## config.mk

```make
export PLATFORM = ihp-sg13g2
export DESIGN_NAME = wrr_last_rank_tracker
export DESIGN_NICKNAME = d
export VERILOG_FILES = /design/src/rtl/wrr_last_rank_tracker.sv
export SDC_FILE = /design/constraint.sdc
export NUM_CORES = 1
export LEC_CHECK = 0
export ABC_CLOCK_PERIOD_IN_PS = 1610
export BUFFER_PORTS_ARGS = -buffer_cell sg13g2_buf_4
export CAP_MARGIN = 0
export CORE_ASPECT_RATIO = 1.2
export CORE_MARGIN = 24
export CORE_UTILIZATION = 50
export CTS_CLUSTER_DIAMETER = 30
export DETAILED_ROUTE_END_ITERATION = 8
export PLACE_DENSITY = 0.73
export SKIP_CTS_REPAIR_TIMING = 1
export SLEW_MARGIN = 40
export SYNTH_ARGS = -nofsm -noshare
export SYNTH_HDL_FRONTEND = slang
export SYNTH_SLANG_ARGS = --single-unit
```

## constraint.sdc

```tcl
create_clock -name clk_dp -period 1.61 [get_ports clk_dp]
set_input_delay 0.0805 -clock clk_dp [delete_from_list [all_inputs] [get_ports clk_dp]]
set_output_delay 0.0805 -clock clk_dp [all_outputs]
set_load 0.02 [all_outputs]
```

## src/rtl/wrr_last_rank_tracker.sv

```systemverilog
// Dequeue-side last-rank tracker: keeps the newest dequeued PIFO word per port plus dequeue/stale counters.
// Optional macro WRR_LAST_RANK_STALE_FILTER_EN enables the epoch-based stale-event filter.
module wrr_last_rank_tracker #(
  parameter int NUM_PORTS = 5,
  parameter int CNT_W     = 16
) (
  input  logic        clk_dp,
  input  logic        rst_n,
  input  logic        deq_valid,
  input  logic [7:0]  deq_port,
  input  logic [31:0] deq_rank,
  output logic [31:0] wire_out_last_pkt_info0,
  output logic [31:0] wire_out_last_pkt_info1,
  output logic [31:0] wire_out_last_pkt_info2,
  output logic [31:0] wire_out_last_pkt_info3,
  output logic [31:0] wire_out_last_pkt_info4,
  input  logic        cp_rd_valid,
  input  logic [2:0]  cp_rd_port,
  output logic        cp_rd_valid_out,
  output logic [31:0] cp_rd_data,
  output logic        err_port
);

  localparam logic [CNT_W-1:0] CNT_MAX = {CNT_W{1'b1}};

  logic        port_onehot;
  logic [2:0]  port_idx;
  logic        s1_valid_reg;
  logic [2:0]  s1_port_reg;
  logic [31:0] s1_word_reg;

  logic [NUM_PORTS-1:0][31:0]    info_vec;
  logic [NUM_PORTS-1:0][CNT_W-1:0] deq_cnt_vec;
  logic [NUM_PORTS-1:0][CNT_W-1:0] stale_cnt_vec;
  logic [31:0] rd_word;

  // Exactly one bit set, and it must fall inside the tracked port range.
  assign port_onehot = (deq_port != 8'd0) &&
                       ((deq_port & (deq_port - 8'd1)) == 8'd0) &&
                       (deq_port[7:5] == 3'd0);

  always_comb begin
    port_idx = 3'd0;
    for (int i = 0; i < NUM_PORTS; i++) begin
      if (deq_port[i]) port_idx = 3'(i);
    end
  end

  // Stage 1: validate and decode the dequeue event.
  always_ff @(posedge clk_dp) begin
    if (!rst_n) begin
      s1_valid_reg <= 1'b0;
      s1_port_reg  <= 3'd0;
      s1_word_reg  <= 32'd0;
      err_port     <= 1'b0;
    end else begin
      s1_valid_reg <= deq_valid && deq_rank[31] && port_onehot;
      if (deq_valid && deq_rank[31]) begin
        s1_port_reg <= port_idx;
        s1_word_reg <= deq_rank;
        if (!port_onehot) err_port <= 1'b1;
      end
    end
  end

  // Stage 2: per-port epoch compare and commit; read and write share this stage.
  genvar gi;
  generate
    for (gi = 0; gi < NUM_PORTS; gi++) begin : gen_port
      logic [31:0]      info_reg;
      logic [CNT_W-1:0] deq_cnt_reg;
      logic [CNT_W-1:0] stale_cnt_reg;
      logic             hit;
      logic             accept;

      assign hit = s1_valid_reg && (s1_port_reg == 3'(gi));

`ifdef WRR_LAST_RANK_STALE_FILTER_EN
      logic [12:0] epoch_diff;
      // Modular distance over {overflow, round}; upper half of the circle is treated as older.
      assign epoch_diff = s1_word_reg[24:12] - info_reg[24:12];
      assign accept     = (info_reg == 32'd0) || !epoch_diff[12];
`else
      assign accept = 1'b1;
`endif

      always_ff @(posedge clk_dp) begin
        if (!rst_n) begin
          info_reg      <= 32'd0;
          deq_cnt_reg   <= '0;
          stale_cnt_reg <= '0;
        end else if (hit) begin
          if (accept) begin
            info_reg <= s1_word_reg;
            if (deq_cnt_reg != CNT_MAX) deq_cnt_reg <= deq_cnt_reg + 1'b1;
          end else if (stale_cnt_reg != CNT_MAX) begin
            stale_cnt_reg <= stale_cnt_reg + 1'b1;
          end
        end
      end

      assign info_vec[gi]      = info_reg;
      assign deq_cnt_vec[gi]   = deq_cnt_reg;
      assign stale_cnt_vec[gi] = stale_cnt_reg;
    end
  endgenerate

  assign wire_out_last_pkt_info0 = info_vec[0];
  assign wire_out_last_pkt_info1 = info_vec[1];
  assign wire_out_last_pkt_info2 = info_vec[2];
  assign wire_out_last_pkt_info3 = info_vec[3];
  assign wire_out_last_pkt_info4 = info_vec[4];

  // Out-of-range port indices fall through to zero.
  always_comb begin
    rd_word = 32'd0;
    for (int i = 0; i < NUM_PORTS; i++) begin
      if (cp_rd_port == 3'(i)) rd_word = {deq_cnt_vec[i], stale_cnt_vec[i]};
    end
  end

  // Samples counters at the request edge, so a same-edge commit is not visible yet.
  always_ff @(posedge clk_dp) begin
    if (!rst_n) begin
      cp_rd_valid_out <= 1'b0;
      cp_rd_data      <= 32'd0;
    end else begin
      cp_rd_valid_out <= cp_rd_valid;
      if (cp_rd_valid) cp_rd_data <= rd_word;
    end
  end

endmodule

```

==> key figures, run 1 <==
Critical path
  • Crit path DAT: 1.74 ns
  • Crit path largest cell delay: 0.21 ns
  • CP max stage cell: dfrbpq_1
  • CP Cell Sequence: nand2_1 -> buf_2 -> nor2_1 -> buf_1 -> buf_1 -> nand2_1 -> a21oi_1
  • Startpoint types: flop
  • Critical path endpoint category: flop
  • Crit Path Max Fanout: 7
  • Critical Path RT: 1.87 ns
  • Crit path kind: flop to flop
  • WP buf/inv: 3
  • Crit path max-delay family: buffers and inverters

Detailed routing
  • DRC viols: 0
  • Routed WL per cell: 28.9 µm
  • Vias per cell: 5.90
  • First-pass iteration count of the detailed router: 5
  • Vias: 13,805
  • First DRT Iteration DRCs: 1,060
  • Routed Wire Length: 67,500 µm
  • Remaining antenna violation count after routing: 0

STA
  • Fmax: 0.675 GHz
  • Slew @ Worst Pin: 0.356 ns
  • RSZ-0062 raised after global routing: false
  • Final min period: 1.48 ns
  • Setup Viol. Count Final: 0
  • Max-slew violation count: 0
  • Setup clock skew after layout: 0.00806 ns
  • TNS Setup: 0 ns
  • Slew HR: 85.8%
  • Fraction of the cycle the final worst path needs: 92.0%
  • Max-fanout violation count: 1
  • Final hold slack: 0.0209 ns
  • Fin. Hold Viols: 0

Job
  • Max-Cap Viols: 0

Logic synthesis
  • Mapped cell area: 26,500 µm²
  • Synth warn: 1
  • Syn_area_per_cell: 16.2 µm²
  • Cell with the most instances after synthesis: nand2_1
  • Synth area leader: dfrbpq_1
  • FF+latch count, synth: 294
  • Synth area leaders: dfrbpq_1 54%, a21oi_1 9.0%, nand2_1 8.8%
  • Cells after synthesis: 1,634
  • Post-synthesis sequential area ratio: 54.4%
  • Share of the synthesized area in the top cell type: 54.4%
  • Synth Flop Type: dfrbpq_1
  • Most frequent cells after synthesis: 321 x nand2_1, 294 x dfrbpq_1, 262 x a21oi_1
  • Synth unique cells: 34

Global routing
  • Total gr overflow: 0
  • Global-route wire length before repair: 99,100 µm
  • GRT Total Usage: 11.3%
  • Vias in the first global route: 13,328
  • Largest net degree at the start of global routing: 17
  • Initial antenna violation count: 0

Status
  • Violated checks: max-fanout violations
  • Status: finished with violations

Layout
  • Layout cell share with drive strength beyond 1: 16.5%
  • Max FFs per register: 80
  • Layout area overhead: 41.9%
  • Nets: 2,335
  • Total inserted antenna cells: 0

Clock tree
  • Sink Count: 294
  • CTS tree: built
  • Clk slew on worst S/H paths: 0.02 ns
  • CTS H-tree lvls: 4
  • Root buf cell: buf_8
  • Number of CTS-inserted buffers: 96
  • Worst-skew pair later-pin latency: 0.40 ns
  • Clock buffer depth: 3

Floorplan
  • Placeable Area: 52,300 µm²
  • Row Count: 66
  • Tap Count: 0
  • Die width: 258 µm
  • Full die area: 77,500 µm²
  • # IOs: 241
  • Die height: 300 µm
  • Initial Util: 50.6%

Placed design
  • Placer Congestion: 0.564
  • Post-DP HPWL: 51,600 µm
  • I/O Buffers: 224

Power and ir drop
  • P_leak: 1260 nW
  • PD cells: 629 nW/µm²
  • Maximum VDD drop: 0.0112 V

Min path
  • Hold Path Class: input port to flop
where the power goes:
group          switching (W)  internal [W]
combinational       0.000360      0.000230
clock                0.00337       0.00964
sequential         0.0000651       0.00998
total                0.00379        0.0198
final cells by class:
cell class	count	area, µm²
fill	2209	14700
sequential	294	14400
multi-input combinational	1098	10300
timing repair buffer	450	5400
clock buffer	114	4820
tie	310	2250
clock inverter	37	263
inverter	38	207
metal layers:
layer,part of all wire [%],GRT usage [%],vias up,routed length (µm)
Metal2,54,29.8,6376,36500
Metal5,0.027,0,-,18
Metal3,40,16.2,566,26900
Metal1,-,-,6857,-
Metal4,6.2,0.419,6,4170
cells by family after synthesis:
family,after synthesis,synth area share [%]
and+or+nand+nor,676,21.8
DFF,294,54.4
muxes,52,3.86
buffers and inverters,240,6.87
other,2,0.0548
xor gates and xnor gates,1,0.0548
AOI/OAI and AO/OA,369,13.0
worst min-delay path: stages:
cell     delay, ns
buf_4         0.07
nor2_1        0.08
nor2_1        0.05
a22oi_1       0.07
nor2_1        0.04
path summary, 6_finish.rpt:
path	slack [ns]	start	end	cells past startpoint
setup / recovery	0.13	s1_port_reg[1]$_SDFFE_PN0P_	wire_out_last_pkt_info3[6]$_SDFFE_PN0P_	7
hold / removal	0.02	deq_port[2]	s1_port_reg[1]$_SDFFE_PN0P_	5
setup reg to reg	0.13	s1_port_reg[1]$_SDFFE_PN0P_	wire_out_last_pkt_info3[6]$_SDFFE_PN0P_	7
hold reg to reg	0.29	wire_out_last_pkt_info2[25]$_SDFFE_PN0P_	wire_out_last_pkt_info2[25]$_SDFFE_PN0P_	2
metrics by stage:
| stage | cell area [µm²] | setup WS, ns | utilization, % | total power [W] | std cells |
|---|---|---|---|---|---|
| after floorplan | 28700 | 0.382 | - | 0.0104 | 1942 |
| after global placement | 31800 | 0.194 | 60.7 | 0.0106 | 2144 |
| after detailed placement | 31800 | 0.188 | 60.7 | 0.0106 | 2144 |
| after CTS | 36900 | 0.161 | 70.4 | 0.0236 | 2295 |
| after global routing | 37600 | 0.0351 | 71.9 | 0.0241 | 2341 |
| final | 37600 | 0.128 | 71.9 | 0.0236 | 2341 |
placed cells by master (no fill, tap or decap), types with 2 or more instances in the layout:
cell	count
o21ai_1	79
nand3_1	87
inv_1	53
dlygate4sd3_1	46
nand4_1	26
dfrbpq_1	294
a22oi_1	13
mux4_1	4
tiehi	294
buf_4	224
nor4_2	4
mux2_1	48
buf_2	14
inv_4	6
or3_1	2
a221oi_1	10
tielo	16
nor3_2	3
nand3b_1	9
buf_8	20
or4_1	7
nand2b_1	7
and4_1	16
a21oi_1	262
nor2_1	64
nor3_1	44
a21o_1	5
and2_1	34
and3_1	5
or2_1	3
buf_16	98
inv_2	16
nor2b_1	20
buf_1	162
nor4_1	23
nand2_1	321
Power figures use the tool's default switching activity.
==> inputs of run 2 (changes only) <==
Settings changed: ABC_CLOCK_PERIOD_IN_PS 1610 to 1310, BUFFER_PORTS_ARGS -buffer_cell sg13g2_buf_4 to not set, DONT_BUFFER_PORTS set to 1, PLACE_DENSITY 0.73 to 0.71.
Clock period 1.61 ns to 1.31 ns, I/O delays scaled along.
==> key figures, run 2 (synthesized netlist as in run 1, its figures left out) <==
Floorplan
  • # IOs: 241
  • Placeable Area: 52,300 µm²
  • Full die area: 77,500 µm²
  • Die width: 258 µm
  • Tap Count: 0
  • Initial Util: 50.6%
  • Die height: 300 µm
  • Row Count: 66

Detailed routing
  • DRC viols: 0
  • Routed Wire Length: 66,100 µm
  • First DRT Iteration DRCs: 989
  • Vias: 13,225
  • Vias per cell: 6.11
  • Routed WL per cell: 30.5 µm
  • First-pass iteration count of the detailed router: 5
  • Remaining antenna violation count after routing: 0

STA
  • Slew HR: 80.6%
  • Fraction of the cycle the final worst path needs: 101%
  • Setup Viol. Count Final: 1
  • Max-slew violation count: 0
  • Fmax: 0.757 GHz
  • Fin. Hold Viols: 1
  • RSZ-0062 raised after global routing: true
  • Slew @ Worst Pin: 0.486 ns
  • Final hold slack: -0.00815 ns
  • Final min period: 1.32 ns
  • Final WS setup: -0.0107 ns
  • Max-fanout violation count: 5
  • Setup clock skew after layout: 0.00884 ns

Clock tree
  • CTS H-tree lvls: 4
  • Number of CTS-inserted buffers: 93
  • Clk slew on worst S/H paths: 0.02 ns
  • Worst-skew pair later-pin latency: 0.40 ns
  • Clock buffer depth: 3
  • Sink Count: 294
  • CTS tree: built
  • Root buf cell: buf_8

Critical path
  • Critical Path RT: 1.59 ns
  • Crit path DAT: 1.60 ns
  • Critical path endpoint category: flop
  • Startpoint types: input port
  • Crit path kind: input port to flop
  • Crit Path Max Fanout: 15

Layout
  • Nets: 2,156
  • Commonest non-fill, non-tap cell in the layout: nand2_1
  • Max FFs per register: 80
  • Total inserted antenna cells: 0
  • Most frequent cells in the layout: 320 x nand2_1, 294 x tiehi, 292 x dfrbpq_1
  • Layout cell share with drive strength beyond 1: 9.10%
  • Finished Core Util: 67.5%
  • Layout area overhead: 33.2%

Global routing
  • Largest net degree at the start of global routing: 57
  • Initial antenna violation count: 0
  • GRT Total Usage: 10.4%
  • Total gr overflow: 0
  • Vias in the first global route: 12,252
  • Global-route wire length before repair: 92,000 µm

Power and ir drop
  • Total power: 0.0287 W
  • P_leak: 1340 nW
  • PD cells: 813 nW/µm²
  • Maximum VDD drop: 0.0238 V

Placed design
  • I/O Buffers: 0
  • Placer Congestion: 0.570
  • Post-DP HPWL: 47,100 µm

Job
  • Max-Cap Viols: 0

Status
  • Status: finished with violations
  • Violated checks: negative hold slack, max-fanout violations, negative setup slack

Min path
  • Hold Path Class: input port to flop
==> run 2: final timing paths <==
path	from	cells after the start	slack (ns)	end
hold / removal	cp_rd_port[0]	4	-0.008	cp_rd_data[19]$_SDFFE_PN0P_
setup reg to reg	gen_port[1].deq_cnt_reg[0]$_SDFFE_PN0P_	5	0.03	gen_port[1].deq_cnt_reg[8]$_SDFFE_PN0P_
setup / recovery	cp_rd_port[1]	5	-0.01	cp_rd_data[28]$_SDFFE_PN0P_
hold reg to reg	gen_port[2].deq_cnt_reg[2]$_SDFFE_PN0P_	1	0.31	gen_port[2].deq_cnt_reg[2]$_SDFFE_PN0P_
==> run 2: through the flow <==
stage / instances / cell area (µm²) / setup TNS, ns / worst slack [ns]
detailed placement: 1920 / 28600 / -0.571 / -0.0705
floorplan: 1942 / 28700 / 0 / 0.0821
CTS: 2072 / 33600 / -0.560 / -0.0677
global route: 2166 / 35300 / -0.554 / -0.0804
global placement: 1920 / 28600 / -0.0361 / -0.0259
finish: 2166 / 35300 / -0.0107 / -0.0107
==> run 2: final cells by class <==
cell class | count | area [µm²]
fillers | 2350 | 17000
flip-flops and latches | 294 | 14400
multi-input cells | 1098 | 10400
clock buffers | 110 | 4730
repair buffers | 274 | 3020
tie cells | 310 | 2250
clock inverters | 42 | 278
inverters | 38 | 207
==> run 2: power breakdown <==
part | internal [W] | total (W) | switching [W]
Clock | 0.0116 | 0.0157 | 0.00408
Combinational | 0.000250 | 0.000632 | 0.000381
Sequential | 0.0123 | 0.0124 | 0.0000974
==> run 2: worst max-delay path, cell delays in order <==
cell and delay (ns):
dlygate4sd3_1 0.58, nor3_1 0.30, a22oi_1 0.16, a21oi_1 0.10, dlygate4sd3_1 0.39
==> run 2: metal layers <==
metal	wire (µm)	part of all wire [%]	GRT usage (%)
Metal2	34000	51	26.6
Metal3	27600	42	15.9
Metal4	4410	6.7	0.475
Metal5	24	0.036	0
==> inputs of run 3 (changes only) <==
Settings changed: ABC_CLOCK_PERIOD_IN_PS 1310 to 1600, PLACE_DENSITY 0.71 to 0.68.
Clock period 1.31 ns to 1.6 ns, I/O delays scaled along.
==> key figures, run 3 (synthesized netlist as in run 1, its figures left out) <==
Critical path
  • Crit path largest cell delay: 0.47 ns
  • Startpoint types: input port
  • Critical path endpoint category: flop
  • Critical Path Most Common Cell: dlygate4sd3_1
  • CP max stage cell: dlygate4sd3_1
  • Crit Path Max Fanout: 7
  • Critical Path RT: 1.88 ns
  • FF-to-FF path depth: 7
  • Crit path kind: input port to flop
  • Reg2reg end: wire_out_last_pkt_info2[25]$_SDFFE_PN0P_
  • RR Startpoint: s1_port_reg[2]$_SDFFE_PN0P_
  • CP Cell Sequence: dlygate4sd3_1 -> inv_1 -> or4_1 -> dlygate4sd3_1 -> a21oi_1 -> dlygate4sd3_1
  • Worst R2R Setup Slack: 0.20 ns
  • Critical path startpoint: rst_n
  • Crit path DAT: 1.79 ns

Detailed routing
  • Wl on Metal2: 34,100 µm
  • Routed Wire Length: 64,700 µm
  • Routed wl Metal3: 27,100 µm
  • Vias: 12,875
  • WL Metal4: 3450 µm
  • DRC viols: 0
  • First-pass iteration count of the detailed router: 5
  • Vias per cell: 6.05
  • First DRT Iteration DRCs: 842
  • Remaining antenna violation count after routing: 0
  • Routed WL per cell: 30.4 µm

Layout
  • Commonest non-fill, non-tap cell in the layout: nand2_1
  • Most frequent cells in the layout: 321 x nand2_1, 294 x dfrbpq_1, 294 x tiehi
  • Nets: 2,118
  • Layout cell share with drive strength beyond 1: 7.48%
  • Non-filler cells, final: 2,127
  • Max FFs per register: 80
  • Layout area overhead: 30.9%
  • Post-route design area: 34,700 µm²
  • Fillers: 2,447
  • Total inserted antenna cells: 0

STA
  • Slew @ Worst Pin: 0.551 ns
  • TNS Setup: 0 ns
  • Slew HR: 78.0%
  • Final min period: 1.52 ns
  • Max-fanout violation count: 4
  • Final WS setup: 0.0841 ns
  • Fin. Hold Viols: 0
  • Fmax: 0.660 GHz
  • Setup clock skew after layout: 0.0171 ns
  • RSZ-0062 raised after global routing: false
  • Max-slew violation count: 0
  • Setup Viol. Count Final: 0
  • Fraction of the cycle the final worst path needs: 94.7%

Floorplan
  • Placeable Area: 52,300 µm²
  • Die height: 300 µm
  • Tap Count: 0
  • # IOs: 241
  • Initial Util: 50.6%
  • Die width: 258 µm
  • Row Count: 66
  • Full die area: 77,500 µm²

Global routing
  • Total gr overflow: 0
  • Vias in the first global route: 11,951
  • Initial antenna violation count: 0
  • Largest net degree at the start of global routing: 57
  • GRT Total Usage: 10.6%
  • Global-route wire length before repair: 92,600 µm

Power and ir drop
  • P_sw: 0.00371 W
  • Maximum VDD drop: 0.0208 V
  • Sw Share: 15.9%
  • P_leak: 1360 nW
  • Combinational cell fraction of total power: 2.1%
  • Total power: 0.0233 W
  • Internal power: 0.0196 W
  • Clock power share: 54.4%
  • Seq pwr share: 43.4%
  • PD cells: 672 nW/µm²

Min path
  • WHS Endpoint: cp_rd_data[29]$_SDFFE_PN0P_
  • Hold path depth: 3
  • Min-delay src: cp_rd_port[0]
  • Hold Path Class: input port to flop

Clock tree
  • Number of CTS-inserted buffers: 95
  • Worst-skew pair later-pin latency: 0.40 ns
  • Root buf cell: buf_8
  • Clock buffer depth: 3
  • CTS tree: built
  • Clk slew on worst S/H paths: 0.02 ns
  • Sink Count: 294
  • CTS H-tree lvls: 4

Placed design
  • Setup WS pre-CTS: 0.144 ns
  • Placer Congestion: 0.572
  • Post-DP HPWL: 47,600 µm
  • Placed inst area: 28,300 µm²
  • I/O Buffers: 0
  • Placed insts: 1,889

Job
  • Max-Cap Viols: 0

Status
  • Status: finished with violations
  • Violated checks: max-fanout violations
[run 3: per-layer routing]
metal	GRT usage, %	part of all wire [%]
Metal2	27.1	53
Metal3	16.1	42
Metal4	0.0950	5.3
Metal5	0	0.11
[run 3: power by group through the flow]
stage	logic [W]	registers [W]	clock network [W]
6_report	0.000493	0.0101	0.0127
5_1_grt	0.000545	0.0101	0.0131
4_1_cts	0.000325	0.0101	0.0127
3_5_place_dp	0.000322	0.0102	0
3_3_place_gp	0.000319	0.0102	0
2_1_floorplan	0.000341	0.0101	0
[run 3: worst max-delay path by stage]
stage	endpoint	slack, ns	cells past startpoint
2_1_floorplan	gen_port[2].deq_cnt_reg[10]$_SDFFE_PN0P_	0.37	7
3_3_place_gp	gen_port[1].deq_cnt_reg[1]$_SDFFE_PN0P_	0.15	5
3_5_place_dp	gen_port[1].deq_cnt_reg[1]$_SDFFE_PN0P_	0.14	5
4_1_cts	wire_out_last_pkt_info1[14]$_SDFFE_PN0P_	0.12	6
5_1_grt	cp_rd_data[24]$_SDFFE_PN0P_	0.04	5
6_report	s1_valid_reg$_SDFF_PN0_	0.08	6
[run 3: cell type report]
class | instances | area (µm²) | share of cell area (%)
tie | 310 | 2250 | 6.49
inverter | 38 | 207 | 0.596
sequential | 294 | 14400 | 41.5
clock buffer | 105 | 4630 | 13.4
multi-input combinational | 1098 | 10300 | 29.6
clock inverter | 48 | 325 | 0.937
timing repair buffer | 234 | 2590 | 7.48
[run 3: through the flow]
step | util (%) | hold WS (ns)
floorplan | - | 0.194
global placement | 54.1 | 0.167
detailed placement | 54.1 | 0.168
CTS | 63.5 | -0.290
global route | 66.3 | 0.00374
finish | 66.3 | 0.00556
[run 3: critical path, delay by kind of cell]
family	cells	cell delay (ns)
AND/OR/NAND/NOR	1	0.23
AO/OA/AOI/OAI	1	0.06
buffers and inverters	4	1.43
